### src/rtl/vend_pkg.sv
// Shared types and constants for the vending transaction controller.
// No logic, no latency: state codes, coin values and credit-width helpers.
// Backpressure: not applicable.
package vend_pkg;

  localparam int CREDIT_W  = 7;
  localparam int NICKEL_C  = 5;
  localparam int DIME_C    = 10;
  localparam int QUARTER_C = 25;

  // Codes are exported to the LED decoder, so the values are fixed.
  typedef enum logic [2:0] {
    ST_IDLE     = 3'd0,
    ST_CREDIT   = 3'd1,
    ST_READY    = 3'd2,
    ST_DISPENSE = 3'd3,
    ST_CHANGE   = 3'd4,
    ST_REFUND   = 3'd5
  } vend_state_t;

  // Resting state implied by a credit value when no transaction is running.
  function automatic vend_state_t credit_state(input logic [CREDIT_W-1:0] c,
                                               input logic [CREDIT_W-1:0] price);
    if (c == '0) begin
      return ST_IDLE;
    end else if (c < price) begin
      return ST_CREDIT;
    end else begin
      return ST_READY;
    end
  endfunction

endpackage

### src/rtl/vend_pulse_timer.sv
// Loadable down-counter with a done flag; shared by dispense hold and change gap.
// Latency: load takes effect on the next cycle; done is high while the count is zero.
// Backpressure: none; a load always overrides the running count.
module vend_pulse_timer #(
  parameter int W = 3
) (
  input  logic         clk_i,
  input  logic         rst_i,
  input  logic         load_i,
  input  logic [W-1:0] load_val_i,
  output logic         done_o
);

  logic [W-1:0] count_q;

  // Count down to zero and park there until reloaded.
  always_ff @(posedge clk_i) begin
    if (rst_i) begin
      count_q <= '0;
    end else if (load_i) begin
      count_q <= load_val_i;
    end else if (count_q != '0) begin
      count_q <= count_q - 1'b1;
    end
  end

  assign done_o = (count_q == '0);

endmodule

### src/rtl/vend_sequencer.sv
// Vending transaction controller: credit accounting, purchase, dispense and nickel return.
// Latency: every output is registered and reflects an input pulse one cycle later.
// Backpressure: none; coins that cannot be taken are refused via coin_reject.
// Build option: define VEND_CHANGE_RETURN_EN to return leftover credit after a dispense.
module vend_sequencer
  import vend_pkg::*;
#(
  parameter int PRICE_CENTS     = 75,
  parameter int MAX_CREDIT      = 95,
  parameter int DISPENSE_CYCLES = 4,
  parameter int CHANGE_GAP      = 2
) (
  input  logic                clk,
  input  logic                rst,
  input  logic                coin_nickel,
  input  logic                coin_dime,
  input  logic                coin_quarter,
  input  logic                btn_select,
  input  logic                btn_cancel,
  output logic [CREDIT_W-1:0] credit,
  output logic [2:0]          state,
  output logic                purchase_ready,
  output logic                dispense,
  output logic                change_nickel,
  output logic                coin_reject,
  output logic                busy
);

  localparam int TMR_MAX = (DISPENSE_CYCLES > CHANGE_GAP) ? DISPENSE_CYCLES : CHANGE_GAP;
  localparam int TMR_W   = $clog2(TMR_MAX + 1);

  localparam logic [CREDIT_W-1:0] PRICE_V   = CREDIT_W'(PRICE_CENTS);
  localparam logic [CREDIT_W:0]   MAX_V     = (CREDIT_W + 1)'(MAX_CREDIT);
  localparam logic [CREDIT_W-1:0] NICKEL_V  = CREDIT_W'(NICKEL_C);
  localparam logic [CREDIT_W-1:0] DIME_V    = CREDIT_W'(DIME_C);
  localparam logic [CREDIT_W-1:0] QUARTER_V = CREDIT_W'(QUARTER_C);
  localparam logic [TMR_W-1:0]    DISP_LD   = TMR_W'(DISPENSE_CYCLES - 1);
  localparam logic [TMR_W-1:0]    GAP_LD    = TMR_W'(CHANGE_GAP - 1);

  vend_state_t         state_q, state_d;
  logic [CREDIT_W-1:0] credit_q, credit_d;
  logic                ready_q, ready_d;
  logic                dispense_q, dispense_d;
  logic                nickel_q, nickel_d;
  logic                reject_q, reject_d;
  logic                busy_q, busy_d;

  logic                tmr_load;
  logic [TMR_W-1:0]    tmr_val;
  logic                tmr_done;

  logic                coin_any;
  logic [1:0]          coin_cnt;
  logic [CREDIT_W-1:0] coin_val;
  logic [CREDIT_W:0]   coin_sum;
  logic                coin_fits;

  // One timer serves both the dispense hold and the inter-nickel gap; they never overlap.
  vend_pulse_timer #(
    .W(TMR_W)
  ) u_timer (
    .clk_i     (clk),
    .rst_i     (rst),
    .load_i    (tmr_load),
    .load_val_i(tmr_val),
    .done_o    (tmr_done)
  );

  // Coin priority and overflow test: the highest-value coin wins, the rest are refused.
  always_comb begin
    coin_any = coin_nickel | coin_dime | coin_quarter;
    coin_cnt = 2'(coin_nickel) + 2'(coin_dime) + 2'(coin_quarter);
    if (coin_quarter) begin
      coin_val = QUARTER_V;
    end else if (coin_dime) begin
      coin_val = DIME_V;
    end else if (coin_nickel) begin
      coin_val = NICKEL_V;
    end else begin
      coin_val = '0;
    end
    coin_sum  = {1'b0, credit_q} + {1'b0, coin_val};
    coin_fits = (coin_sum <= MAX_V);
  end

  // Next-state and next-output decision for the transaction sequencer.
  always_comb begin
    state_d    = state_q;
    credit_d   = credit_q;
    dispense_d = 1'b0;
    nickel_d   = 1'b0;
    reject_d   = 1'b0;
    tmr_load   = 1'b0;
    tmr_val    = '0;

    case (state_q)
      ST_IDLE, ST_CREDIT, ST_READY: begin
        if (btn_cancel && (state_q != ST_IDLE)) begin
          // Refund starts immediately: the first nickel leaves on the next cycle.
          state_d  = ST_REFUND;
          credit_d = credit_q - NICKEL_V;
          nickel_d = 1'b1;
          reject_d = coin_any;
        end else if (btn_select && (state_q == ST_READY)) begin
          // A coin arriving with the purchase is refused to keep the accounting simple.
          state_d    = ST_DISPENSE;
          credit_d   = credit_q - PRICE_V;
          dispense_d = 1'b1;
          tmr_load   = 1'b1;
          tmr_val    = DISP_LD;
          reject_d   = coin_any;
        end else if (coin_any) begin
          reject_d = (coin_cnt > 2'd1) || !coin_fits;
          if (coin_fits) begin
            credit_d = coin_sum[CREDIT_W-1:0];
            state_d  = credit_state(coin_sum[CREDIT_W-1:0], PRICE_V);
          end
        end
      end

      ST_DISPENSE: begin
        reject_d = coin_any;
        if (tmr_done) begin
`ifdef VEND_CHANGE_RETURN_EN
          if (credit_q != '0) begin
            // Change starts on the first cycle dispense is low.
            state_d  = ST_CHANGE;
            credit_d = credit_q - NICKEL_V;
            nickel_d = 1'b1;
          end else begin
            state_d = credit_state(credit_q, PRICE_V);
          end
`else
          state_d = credit_state(credit_q, PRICE_V);
`endif
        end else begin
          dispense_d = 1'b1;
        end
      end

`ifdef VEND_CHANGE_RETURN_EN
      ST_CHANGE, ST_REFUND: begin
`else
      ST_REFUND: begin
`endif
        reject_d = coin_any;
        if (nickel_q) begin
          // A pulse just went out: finish if nothing is left, else start the gap.
          if (credit_q == '0) begin
            state_d = ST_IDLE;
          end else begin
            tmr_load = 1'b1;
            tmr_val  = GAP_LD;
          end
        end else if (tmr_done && (credit_q != '0)) begin
          nickel_d = 1'b1;
          credit_d = credit_q - NICKEL_V;
        end
      end

      default: begin
        // Unused codes recover to a clean idle.
        state_d  = ST_IDLE;
        credit_d = '0;
        reject_d = coin_any;
      end
    endcase

    busy_d  = (state_d == ST_DISPENSE) || (state_d == ST_CHANGE) || (state_d == ST_REFUND);
    ready_d = (state_d == ST_READY);
  end

  // State and all outputs are registered together; reset abandons any transaction.
  always_ff @(posedge clk) begin
    if (rst) begin
      state_q    <= ST_IDLE;
      credit_q   <= '0;
      ready_q    <= 1'b0;
      dispense_q <= 1'b0;
      nickel_q   <= 1'b0;
      reject_q   <= 1'b0;
      busy_q     <= 1'b0;
    end else begin
      state_q    <= state_d;
      credit_q   <= credit_d;
      ready_q    <= ready_d;
      dispense_q <= dispense_d;
      nickel_q   <= nickel_d;
      reject_q   <= reject_d;
      busy_q     <= busy_d;
    end
  end

  assign credit         = credit_q;
  assign state          = state_q;
  assign purchase_ready = ready_q;
  assign dispense       = dispense_q;
  assign change_nickel  = nickel_q;
  assign coin_reject    = reject_q;
  assign busy           = busy_q;

endmodule

### config.mk
export PLATFORM = asap7
export DESIGN_NAME = vend_sequencer
export DESIGN_NICKNAME = d
export VERILOG_FILES = /design/src/rtl/vend_pkg.sv /design/src/rtl/vend_pulse_timer.sv /design/src/rtl/vend_sequencer.sv
export SDC_FILE = /design/constraint.sdc
export NUM_CORES = 1
export LEC_CHECK = 0
export BUFFER_PORTS_ARGS = -buffer_cell BUFx2_ASAP7_75t_R
export CORE_UTILIZATION = 31
export CORNER = TC
export DETAILED_ROUTE_END_ITERATION = 12
export GPL_ROUTABILITY_DRIVEN = 0
export SLEW_MARGIN = 10
export SYNTH_ARGS = -nofsm -noshare
export SYNTH_HDL_FRONTEND = slang
export SYNTH_HIERARCHICAL = 1
export SYNTH_MINIMUM_KEEP_SIZE = 0
export SYNTH_SLANG_ARGS = --single-unit
### constraint.sdc
# times in ps, capacitances in fF
create_clock -name clk -period 560 [get_ports clk]
set_input_delay 112 -clock clk [delete_from_list [all_inputs] [get_ports clk]]
set_output_delay 112 -clock clk [all_outputs]
set_load 2 [all_outputs]
Yosys cells after proc, flatten, opt, wreduce, memory -nomap -nowiden
Index checks and enable logic that the tools add are counted.
W data, S select, Z words.
{"block": "totals", "ff_bits": 18, "input_bits": 7, "out_inout_bits": 15, "word_cells": 94}
{"block": "classes", "add_sub_neg": 6, "n_lt_le_gt_ge": 4, "eq_ne": 12, "mux": 44, "bitwise_logic": 3, "reduce_logical": 17}
{"cell": "$mux W7", "n": 6}
{"cell": "$mux W3", "n": 10}
{"cell": "$pmux W7 S3", "n": 1}
{"cell": "$logic_not A7 Y1", "n": 2}
{"cell": "$lt A7 B7 Y1 const B", "n": 2}
{"cell": "$mux W1", "n": 14}
{"cell": "$eq A3 B2 Y1 const B", "n": 4}
{"cell": "$mux W2", "n": 6}
{"cell": "$eq A3 B3 Y1 const B", "n": 3}
{"cell": "$pmux W3 S3", "n": 1}
{"cell": "$add A7 B7 Y8", "n": 1}
{"cell": "$le A8 B7 Y1 const B", "n": 1}
{"cell": "$ne A4 B4 Y1 const B", "n": 2}
{"cell": "$reduce_bool A7 Y1", "n": 1}
{"cell": "$sub A7 B3 Y7 const B", "n": 1}
{"cell": "$sub A7 B7 Y7 const B", "n": 1}
{"cell": "$logic_not A3 Y1", "n": 2}
{"cell": "$pmux W1 S2", "n": 3}
{"cell": "$reduce_bool A3 Y1", "n": 2}
{"cell": "$mux W5", "n": 1}
{"cell": "$reduce_and A5 Y1", "n": 1}
{"cell": "$mux W4", "n": 1}
{"cell": "$ne A2 B2 Y1 const B", "n": 2}
{"cell": "$pmux W2 S2", "n": 1}
{"cell": "other kinds (12)", "n": 17}

Logic depth before layout (Yosys ltp)
Gate-level depths: netlist (run 1).
{"block": "depth", "depth_word": 15, "depth_mapped": 14}

Hierarchy
Netlist (run 1), hierarchy kept.
{"mod": "vend_sequencer", "n_inst": 1, "cells_each": 216, "area_per_inst_um2": 24.976}
{"mod": "vend_pulse_timer", "n_inst": 1, "cells_each": 18, "area_per_inst_um2": 2.245}

Least setup slack after synthesis (run 1)
Ideal clock, no wire load.
{"block": "synth_path", "path_type": "input -> register", "from": "input coin_nickel", "to": "register credit_q[3] (netlist: credit[3])", "setup_time_ps": 20.3, "arrival_time_ps": 508.8, "t_required_ps": 539.7, "slack_ps": 30.8, "path_stages": 13, "n_path_buf": 2, "cell_sequence": "BUFx2 > OR2x2 > AND3x1 > FAx1 > INVx1 > OA211x2 > OR2x2 > OA21x2 > OR4x1 > OA22x2 > AOI221x1 > BUFx6f > AO32x2"}
{"block": "synth_via", "elab_chain_cells": 9}
{"element": "start: declaration", "line": "vend_sequencer.sv:15", "rtl": "input logic coin_nickel,"}
{"element": "parallel branches: the longest is 9 deep, another holds $add A7 B7 Y8"}
{"element": "end signal: assignment", "line": "vend_sequencer.sv:185", "rtl": "credit_q <= credit_d;"}
{"element": "end: declaration", "line": "vend_sequencer.sv:41", "rtl": "logic [CREDIT_W-1:0] credit_q, credit_d;"}
Several ways; the timed one is not identified. The select of a mux whose other input is x is not followed.
A chain may end at the register's enable or synchronous reset.

Worst setup path after layout (run 1)
{"block": "layout_path", "from": "input coin_quarter", "to": "register credit_q[1] (netlist: credit[1])"}
{"block": "layout_via", "elab_chain_cells": 7}
{"element": "start: declaration", "line": "vend_sequencer.sv:17", "rtl": "input logic coin_quarter,"}
{"element": "parallel branches: the longest is 7 deep, another holds $add A7 B7 Y8"}
Several ways; the timed one is not identified. The select of a mux whose other input is x is not followed.

==> flow_metrics.env, run 1 <==
export IMPL_io_pins=22
export IMPL_synthTopCellsByArea="DFFHQNx1 19%, NAND2x1 8.4%, AO21x1 6.1%, AND2x2 4.8%, XNOR2x2 4.7%"
export IMPL_avgViaCountPerCell=6.62
export IMPL_rr_worst_depth=13
export IMPL_routed_wl_um=569
export IMPL_crit_required_ps=605
export IMPL_leakagePower_nw=25.0
export IMPL_antenna_cells_inserted=0
export IMPL_die_area_um2=129
export IMPL_final_max_slew_violation_count=0
export IMPL_cts_tree="done"
export IMPL_critical_path_arrival_ps=531
export IMPL_cp_slowest_stage_delay_ps=43
export IMPL_cp_slowest_cell="OR4x1"
export IMPL_die_h_um=11.4
export IMPL_slew_headroom_pct=63.6
export IMPL_final_util_pct=35.2
export IMPL_die_w_um=11.4
export IMPL_drcViolationCount=0
export IMPL_first_pass_iters=2
export IMPL_ir_worst_vdd_mv=2.05
export IMPL_rsz0062_at_grt="false"
export IMPL_rrSetupSlack_ps=90
export IMPL_multi_input_area_um2=19.4
export IMPL_power_per_cell_area_mw_per_mm2=10400
export IMPL_finalCritPeriodShare_pct=86.7
export IMPL_clk_pin_slew_ps=33
export IMPL_ctsResizeCount=0
export IMPL_r2r_end="credit[1]$_SDFFE_PP0P_"
export IMPL_final_layout_size_suffix_gt1_share_pct=41.3
export IMPL_hold_violations=0
export IMPL_syn_instance_count=234
export IMPL_period_minus_slack_ps=485
export IMPL_tritoncts_num_buffers=3
export IMPL_yosysTopAreaCellShare_pct=19.3
export IMPL_cts_sink_count=18
export IMPL_crit_type="input port to flop"
export IMPL_place_hpwl_um=458
export IMPL_tns_ps=0
export IMPL_start_kind="input port"
export IMPL_portBuffers=21
export IMPL_min_path_cells=2
export IMPL_max_freq_mhz=2060
export IMPL_grt_ovfl_total=0
export IMPL_worst_setup_path_end_kind="flop"
export IMPL_ant_nets=0
export IMPL_skew_ps=4.04
export IMPL_vias=2118
export IMPL_synth_area_um2=27.2
export IMPL_grt_usage_pct=5.61
export IMPL_cts_root_buffer="BUFx2"
export IMPL_reg2reg_from="credit[0]$_SDFFE_PP0P_"
export IMPL_grt_pass1_wl_um=923
export IMPL_whs_endpoint="state[2]$_SDFF_PP0_"
export IMPL_postCtsHoldBufs=0
export IMPL_maxCapViolCount=0
export IMPL_ys_flop_type="DFFHQNx1"
export IMPL_clk_path_buf_depth=2
export IMPL_syn_nets=242
export IMPL_cp_max_fo=14
export IMPL_synth_distinct_cells=46
export IMPL_fillers=435
export IMPL_crit_chain="BUFx2, INVx1, NAND2x1, INVx1, FAx1, BUFx3, OAI21x1, AO21x2, OA21x2, OR4x1, OA22x2, AOI221x1, BUFx3, OAI21x1, AO32x2"
export IMPL_min_delay_start="change_nickel$_SDFF_PP0_"
export IMPL_htree_levels=1
export IMPL_worstHoldPathType="flop to flop"
export IMPL_async_reset_ff_share_pct=0
export IMPL_wire_per_inst_um=1.78
export IMPL_yosysTopAreaCell="DFFHQNx1"
export IMPL_syn_area_per_cell_um2=0.116
export IMPL_rows=34
export IMPL_nets=261
export IMPL_synth_seq_cells=18
export IMPL_grt_max_degree=15
export IMPL_setup_viol=0
export IMPL_regArea_um2=5.25
export IMPL_core_region_area_um2=85.8
export IMPL_grt_pass1_vias=1952
export IMPL_post_dp_cell_area_um2=29.9
export IMPL_tightestPinTransition_ps=116
export IMPL_drtIter0Drc=21
export IMPL_synthToLayoutAreaGrowth_pct=10.9
export IMPL_synth_yosys_seq_area_share_pct=19.3
export IMPL_fin_area_um2=30.2
export IMPL_initial_utilization_pct=31.7
export IMPL_cts_setup_buffers=0
export IMPL_clk_latency_ps=47
export IMPL_status="finished clean"
export IMPL_yosys_warnings=33
==> metrics by stage <==
| stage | hold slack, ps | total power, mW | cells | setup slack [ps] |
|---|---|---|---|---|
| floorplan | 74.1 | 0.271 | 234 | 30.8 |
| global placement | 77.5 | 0.293 | 316 | 34.4 |
| detailed placement | 78.2 | 0.293 | 316 | 28.1 |
| CTS | 75.9 | 0.314 | 320 | 80.5 |
| global route | 76.8 | 0.326 | 320 | 65.0 |
| finish | 76.6 | 0.313 | 320 | 74.6 |
==> worst max path at each step <==
| stage | startpoint | end | slack [ps] | depth (start not counted) |
|---|---|---|---|---|
| after floorplan | coin_nickel | credit[3]$_SDFFE_PP0P_ | 31 | 13 |
| after global placement | coin_quarter | credit[1]$_SDFFE_PP0P_ | 34 | 15 |
| after detailed placement | coin_quarter | credit[1]$_SDFFE_PP0P_ | 28 | 15 |
| after CTS | coin_quarter | credit[1]$_SDFFE_PP0P_ | 80 | 15 |
| after global routing | coin_quarter | credit[1]$_SDFFE_PP0P_ | 65 | 15 |
| final | coin_quarter | credit[1]$_SDFFE_PP0P_ | 75 | 15 |
==> where the power goes <==
part | leakage [nW] | total, mW | internal, mW | switching (mW)
clock network | 0.341 | 0.0218 | 0.00879 | 0.0130
logic | 20.6 | 0.215 | 0.109 | 0.106
registers | 4.03 | 0.0764 | 0.0551 | 0.0213
==> cell families after synthesis <==
group	synth area share [%]
adder cells (fa/ha/maj)	1.23
flip-flops	19.3
AO/OA/AOI/OAI	35.0
AND/OR/NAND/NOR	29.6
other	0.161
XOR/XNOR	5.30
buffers and inverters	9.37
==> critical path, delay by kind of cell <==
family	cells	cell delay, ps
AOI/OAI and AO/OA	7	184
adders and majority gates	1	33
and+or+nand+nor	2	69
buffers and inverters	5	127
==> flip-flops by register name, summed over array words and instances (netlist names) <==
signal and count:
purchase_ready 1, credit 7, coin_reject 1, busy 1
change_nickel 1, state 3, u_timer/count_q 3, dispense 1
==> synthesized netlist by cell type (3+ instances only) <==
master and number:
INVx1 26, XNOR2x2 8, OR2x2 10, OA211x2 8, DFFHQNx1 18, OR3x1 6
BUFx2 6, OA21x2 9, NAND2x1 26, AO21x1 19, BUFx6f 3, OR4x1 3
AO21x2 3, AND2x2 15, OAI21x1 8, AO32x1 3, AOI21x1 10, NOR2x1 7
AND3x1 10, AO31x2 4
==> placed cells by master (no fill, tap or decap), drive strengths merged, types with 9 or more instances in the layout <==
cell	Yosys	layout
AOI21	10	10
OR2	11	11
OA21	9	9
AND3	12	12
NAND2	26	26
BUF	10	28
INV	29	29
AO21	22	22
DFFHQN	18	18
AND2	15	15
==> area by class of cell <==
class                      count  share of cell area, %
timing repair buffer          24                   5.94
clock buffer                   4                   1.11
tap                           68                   6.57
tie                            1                  0.145
multi-input combinational    176                   64.2
inverter                      29                   4.68
sequential                    18                   17.4
==> per-layer routing <==
metal  vias up  routed length [um]  GRT usage (%)  share of wire (%)
M2        1129                 210           12.3                 37
M6           0                   0              0                  0
M5           0                  19           1.59                3.3
M4          23                  48           1.15                8.4
M1         845                   -              -                  -
M3         121                 291           11.9                 51
M7           -                   0              0                  0
(Power assumes the default switching activity.)
==> run 2: changes to the inputs <==
--- a/config.mk
+++ b/config.mk
@@ -5,10 +5,10 @@
 export SDC_FILE = /design/constraint.sdc
 export NUM_CORES = 1
 export LEC_CHECK = 0
-export BUFFER_PORTS_ARGS = -buffer_cell BUFx2_ASAP7_75t_R
 export CORE_UTILIZATION = 31
 export CORNER = TC
 export DETAILED_ROUTE_END_ITERATION = 12
+export DONT_BUFFER_PORTS = 1
 export GPL_ROUTABILITY_DRIVEN = 0
 export SLEW_MARGIN = 10
 export SYNTH_ARGS = -nofsm -noshare
==> flow_metrics.env, run 2 (synthesized netlist as in run 1, its figures left out) <==
export IMPL_maxCapViolCount=0
export IMPL_die_w_um=11.4
export IMPL_place_hpwl_um=449
export IMPL_nets=239
export IMPL_ir_worst_vdd_mv=1.76
export IMPL_worst_setup_path_end_kind="flop"
export IMPL_cts_sink_count=18
export IMPL_cts_root_buffer="BUFx2"
export IMPL_initial_utilization_pct=31.7
export IMPL_power_per_cell_area_mw_per_mm2=10600
export IMPL_avgViaCountPerCell=6.78
export IMPL_tightestPinTransition_ps=114
export IMPL_crit_type="input port to flop"
export IMPL_fillers=426
export IMPL_cts_setup_buffers=0
export IMPL_htree_levels=1
export IMPL_postCtsHoldBufs=0
export IMPL_ant_nets=0
export IMPL_p_sw_uw=136
export IMPL_cp_top_family="compound AO/OA/AOI/OAI gates"
export IMPL_critical_path_arrival_ps=509
export IMPL_grt_max_degree=15
export IMPL_swShare_pct=45.1
export IMPL_rows=34
export IMPL_cts_tree="done"
export IMPL_comb_power_share_pct=68.3
export IMPL_start_kind="input port"
export IMPL_cp_slowest_cell="FAx1"
export IMPL_tritoncts_num_buffers=3
export IMPL_largest_register_ff_count=7
export IMPL_setup_viol=0
export IMPL_p_seq_share_pct=24.5
export IMPL_antenna_cells_inserted=0
export IMPL_first_pass_iters=3
export IMPL_grt_pass1_vias=1793
export IMPL_cp_num_buf_inv=4
export IMPL_die_h_um=11.4
export IMPL_max_freq_mhz=2160
export IMPL_routed_wl_um=566
export IMPL_drtIter0Drc=32
export IMPL_leakagePower_nw=22.9
export IMPL_fin_ws_ps=96.7
export IMPL_slew_headroom_pct=64.5
export IMPL_drcViolationCount=0
export IMPL_core_region_area_um2=85.8
export IMPL_final_cell_mix="26 x INVx1, 26 x NAND2x1, 19 x AO21x1, 18 x DFFHQNx1, 15 x AND2x2"
export IMPL_cp_max_fo=14
export IMPL_ctsResizeCount=0
export IMPL_grt_pass1_wl_um=910
export IMPL_cp_slowest_stage_delay_ps=44
export IMPL_skew_ps=3.68
export IMPL_p_int_uw=166
export IMPL_rsz0062_at_grt="false"
export IMPL_crit_chain="INVx1, NAND2x1, INVx1, FAx1, INVx1, OA211x2, OR2x2, OA21x2, OR4x1, OA22x2, AOI221x1, BUFx3, OAI21x1, AO32x2"
export IMPL_worstHoldPathType="input port to flop"
export IMPL_dp_slack_ps=48.0
export IMPL_grt_ovfl_total=0
export IMPL_hold_violations=0
export IMPL_portBuffers=0
export IMPL_finalCritPeriodShare_pct=82.7
export IMPL_cp_common_cell="INVx1"
export IMPL_tns_ps=0
export IMPL_clk_path_buf_depth=2
export IMPL_p_clk_share_pct=7.2
export IMPL_vias=2021
export IMPL_clk_latency_ps=47
export IMPL_clk_pin_slew_ps=34
export IMPL_wire_per_inst_um=1.90
export IMPL_period_minus_slack_ps=463
export IMPL_synthToLayoutAreaGrowth_pct=4.98
export IMPL_status="finished clean"
export IMPL_die_area_um2=129
export IMPL_final_layout_size_suffix_gt1_share_pct=35.7
export IMPL_crit_required_ps=606
export IMPL_grt_usage_pct=5.55
export IMPL_final_max_slew_violation_count=0
export IMPL_io_pins=22
==> run 2: cell count changes in the layout (fill, tap and decap cells not counted) <==
| cell | change |
|---|---|
| BUFx2 | -21 |
| BUFx3 | -1 |
==> run 2: routing by layer <==
layer	global-route usage [%]	up-vias	routed length [um]
M1	-	801	-
M2	12.3	1108	211
M3	11.6	94	289
M4	1.56	18	43
M5	1.29	0	22
M6	0	0	0
M7	0	-	0
==> run 2: cell type report <==
class,instances,area [um^2],share of cell area (%)
repair buffers,2,0.175,0.612
inverters,29,1.41,4.95
multi-input cells,176,19.4,67.8
well taps,68,1.98,6.94
clock buffers,4,0.335,1.17
tie cells,1,0.0437,0.153
flip-flops and latches,18,5.25,18.4
==> run 2: final timing paths <==
| path | from | cells after the start | to | slack (ps) |
|---|---|---|---|---|
| setup reg to reg | credit[1]$_SDFFE_PP0P_ | 12 | credit[1]$_SDFFE_PP0P_ | 97 |
| hold reg to reg | change_nickel$_SDFF_PP0_ | 2 | state[2]$_SDFF_PP0_ | 76 |
| hold / removal | rst | 1 | credit[2]$_SDFFE_PP0P_ | 51 |
| setup / recovery | coin_quarter | 14 | credit[1]$_SDFFE_PP0P_ | 97 |
==> run 2: per-stage QoR <==
stage	total power [mW]	area, um^2	hold WS [ps]	instances	util, %
floorplan	0.271	27.2	74.1	234	-
global placement	0.283	28.2	77.1	294	32.9
detailed placement	0.282	28.2	76.7	294	32.9
CTS	0.303	28.6	50.3	298	33.3
global route	0.315	28.6	48.1	298	33.3
finish	0.302	28.6	51.4	298	33.3
==> run 2: power groups by stage <==
stage | Combinational (mW) | Sequential [mW] | Clock [mW]
floorplan | 0.206 | 0.0646 | 0
global placement | 0.207 | 0.0760 | 0
detailed placement | 0.206 | 0.0758 | 0
CTS | 0.207 | 0.0739 | 0.0220
global route | 0.216 | 0.0752 | 0.0231
finish | 0.206 | 0.0741 | 0.0216
==> run 3: changes to the inputs <==
==> constraint.sdc (replaced) <==
# times in ps, capacitances in fF
create_clock -name clk -period 390 [get_ports clk]
set_input_delay 78 -clock clk [delete_from_list [all_inputs] [get_ports clk]]
set_output_delay 78 -clock clk [all_outputs]
set_load 2 [all_outputs]
==> flow_metrics.env, run 3 (synthesized netlist as in run 1, its figures left out) <==
export IMPL_hold_violations=0
export IMPL_slew_headroom_pct=75.7
export IMPL_max_freq_mhz=2450
export IMPL_cp_slowest_stage_delay_ps=68
export IMPL_first_pass_iters=4
export IMPL_crit_chain="INVx3, AND3x1, FAx1, INVx1, OA211x2, OR2x2, OA21x2, OR4x1, OA22x2, AOI221x1, BUFx6f, OAI21x1, AO32x2"
export IMPL_tightestPinTransition_ps=77.9
export IMPL_setup_viol=10
export IMPL_ant_nets=0
export IMPL_nets=262
export IMPL_worst_setup_path_end_kind="flop"
export IMPL_use_m2_pct=12.1
export IMPL_worstHoldPathType="input port to flop"
export IMPL_die_w_um=11.4
export IMPL_cp_startpoint="credit[0]$_SDFFE_PP0P_"
export IMPL_clk_pin_slew_ps=37
export IMPL_fin_ws_ps=-17.6
export IMPL_routed_wl_um=582
export IMPL_endpoint="credit[1]$_SDFFE_PP0P_"
export IMPL_initial_utilization_pct=31.7
export IMPL_die_h_um=11.4
export IMPL_drcViolationCount=0
export IMPL_cts_root_buffer="BUFx2"
export IMPL_final_max_slew_violation_count=0
export IMPL_status="finished with violations"
export IMPL_die_area_um2=129
export IMPL_grtUsagem3_pct=12.5
export IMPL_reg2reg_from="credit[0]$_SDFFE_PP0P_"
export IMPL_rsz0062_at_grt="true"
export IMPL_m4_usage_pct=1.53
export IMPL_largest_register_ff_count=7
export IMPL_synthToLayoutAreaGrowth_pct=13.3
export IMPL_rr_worst_depth=13
export IMPL_failed_checks="negative setup slack"
export IMPL_dp_slack_ps=-55.4
export IMPL_maxCapViolCount=0
export IMPL_clk_latency_ps=48
export IMPL_grt_pass1_wl_um=913
export IMPL_r2r_end="credit[1]$_SDFFE_PP0P_"
export IMPL_final_layout_size_suffix_gt1_share_pct=41.5
export IMPL_crit_required_ps=438
export IMPL_grt_pass1_vias=1923
export IMPL_skew_ps=3.75
export IMPL_final_util_pct=36.0
export IMPL_grt_busiest_layer="M3"
export IMPL_crit_type="flop to flop"
export IMPL_io_pins=22
export IMPL_vias=2067
export IMPL_rrSetupSlack_ps=-18
export IMPL_core_region_area_um2=85.8
export IMPL_ir_worst_vdd_mv=3.03
export IMPL_grt_ovfl_total=0
export IMPL_critical_path_arrival_ps=455
export IMPL_final_cell_mix="26 x INVx1, 26 x NAND2x1, 23 x BUFx3, 19 x AO21x1, 18 x DFFHQNx1"
export IMPL_start_kind="flop"
export IMPL_rows=34
export IMPL_antenna_cells_inserted=0
export IMPL_place_hpwl_um=479
export IMPL_portBuffers=0
export IMPL_avgViaCountPerCell=6.44
export IMPL_grt_usage_pct=5.72
export IMPL_finalCritPeriodShare_pct=105
export IMPL_drtIter0Drc=27
export IMPL_htree_levels=1
export IMPL_cts_tree="done"
export IMPL_cp_slowest_cell="DFFHQNx1"
export IMPL_cp_max_fo=14
export IMPL_tritoncts_num_buffers=3
export IMPL_period_minus_slack_ps=408
export IMPL_cts_sink_count=18
export IMPL_wire_per_inst_um=1.81
export IMPL_power_per_cell_area_mw_per_mm2=15400
export IMPL_clk_path_buf_depth=2
export IMPL_leakagePower_nw=26.7
export IMPL_grt_max_degree=15
==> run 3: worst min-delay path by stage <==
stage / cells past startpoint / from / to / slack [ps]
2_1_floorplan: 2 / change_nickel$_SDFF_PP0_ / state[2]$_SDFF_PP0_ / 74
3_3_place_gp: 1 / rst / credit[4]$_SDFFE_PP0P_ / 74
3_5_place_dp: 1 / rst / credit[4]$_SDFFE_PP0P_ / 75
4_1_cts: 1 / rst / credit[6]$_SDFFE_PP0P_ / 16
5_1_grt: 1 / rst / credit[6]$_SDFFE_PP0P_ / 14
6_report: 1 / rst / credit[6]$_SDFFE_PP0P_ / 16
==> run 3: cell type report <==
class / instances / area, um^2
repair buffers: 25 / 2.30
inverters: 29 / 1.41
tie cells: 1 / 0.0437
multi-input cells: 176 / 19.5
well taps: 68 / 1.98
fillers: 437 / 54.9
flip-flops and latches: 18 / 5.25
clock buffers: 4 / 0.335
==> run 3: power by group <==
group	total (mW)	switching [mW]	internal, mW	leakage (nW)
logic	0.348	0.168	0.180	22.3
registers	0.0958	0.0168	0.0790	4.03
clock network	0.0323	0.0196	0.0126	0.341
==> run 3: what timing repair did <==
action	4_1_cts	5_1_grt
setup buffers	1	0
resized for setup	2	0
endpoints found under the hold margin	0	0
pin swaps	2	1
hold buffers	0	0
endpoints found under the setup margin	10	10
==> run 3: routing by layer <==
metal | up-vias | wire [um]
M7 | - | 0
M6 | 0 | 0
M5 | 0 | 21
M4 | 25 | 32
M3 | 72 | 298
M2 | 1123 | 229
M1 | 847 | -
==> run 3: through the flow <==
step / setup TNS, ps / power (mW) / std cells / cell area (um^2) / hold slack, ps
2_1_floorplan: -782 / 0.390 / 234 / 27.6 / 74.1
3_3_place_gp: -487 / 0.441 / 316 / 30.3 / 74.4
3_5_place_dp: -529 / 0.442 / 316 / 30.3 / 74.6
4_1_cts: -99.3 / 0.477 / 321 / 30.9 / 15.6
5_1_grt: -220 / 0.495 / 321 / 30.9 / 14.0
6_report: -103 / 0.476 / 321 / 30.9 / 16.3
==> run 3: critical path, delay by kind of cell (launching register included) <==
family,cells,cell delay [ps]
buffers and inverters,3,56
adders and majority gates,1,33
AOI/OAI and AO/OA,6,163
DFF,1,68
and+or+nand+nor,3,81
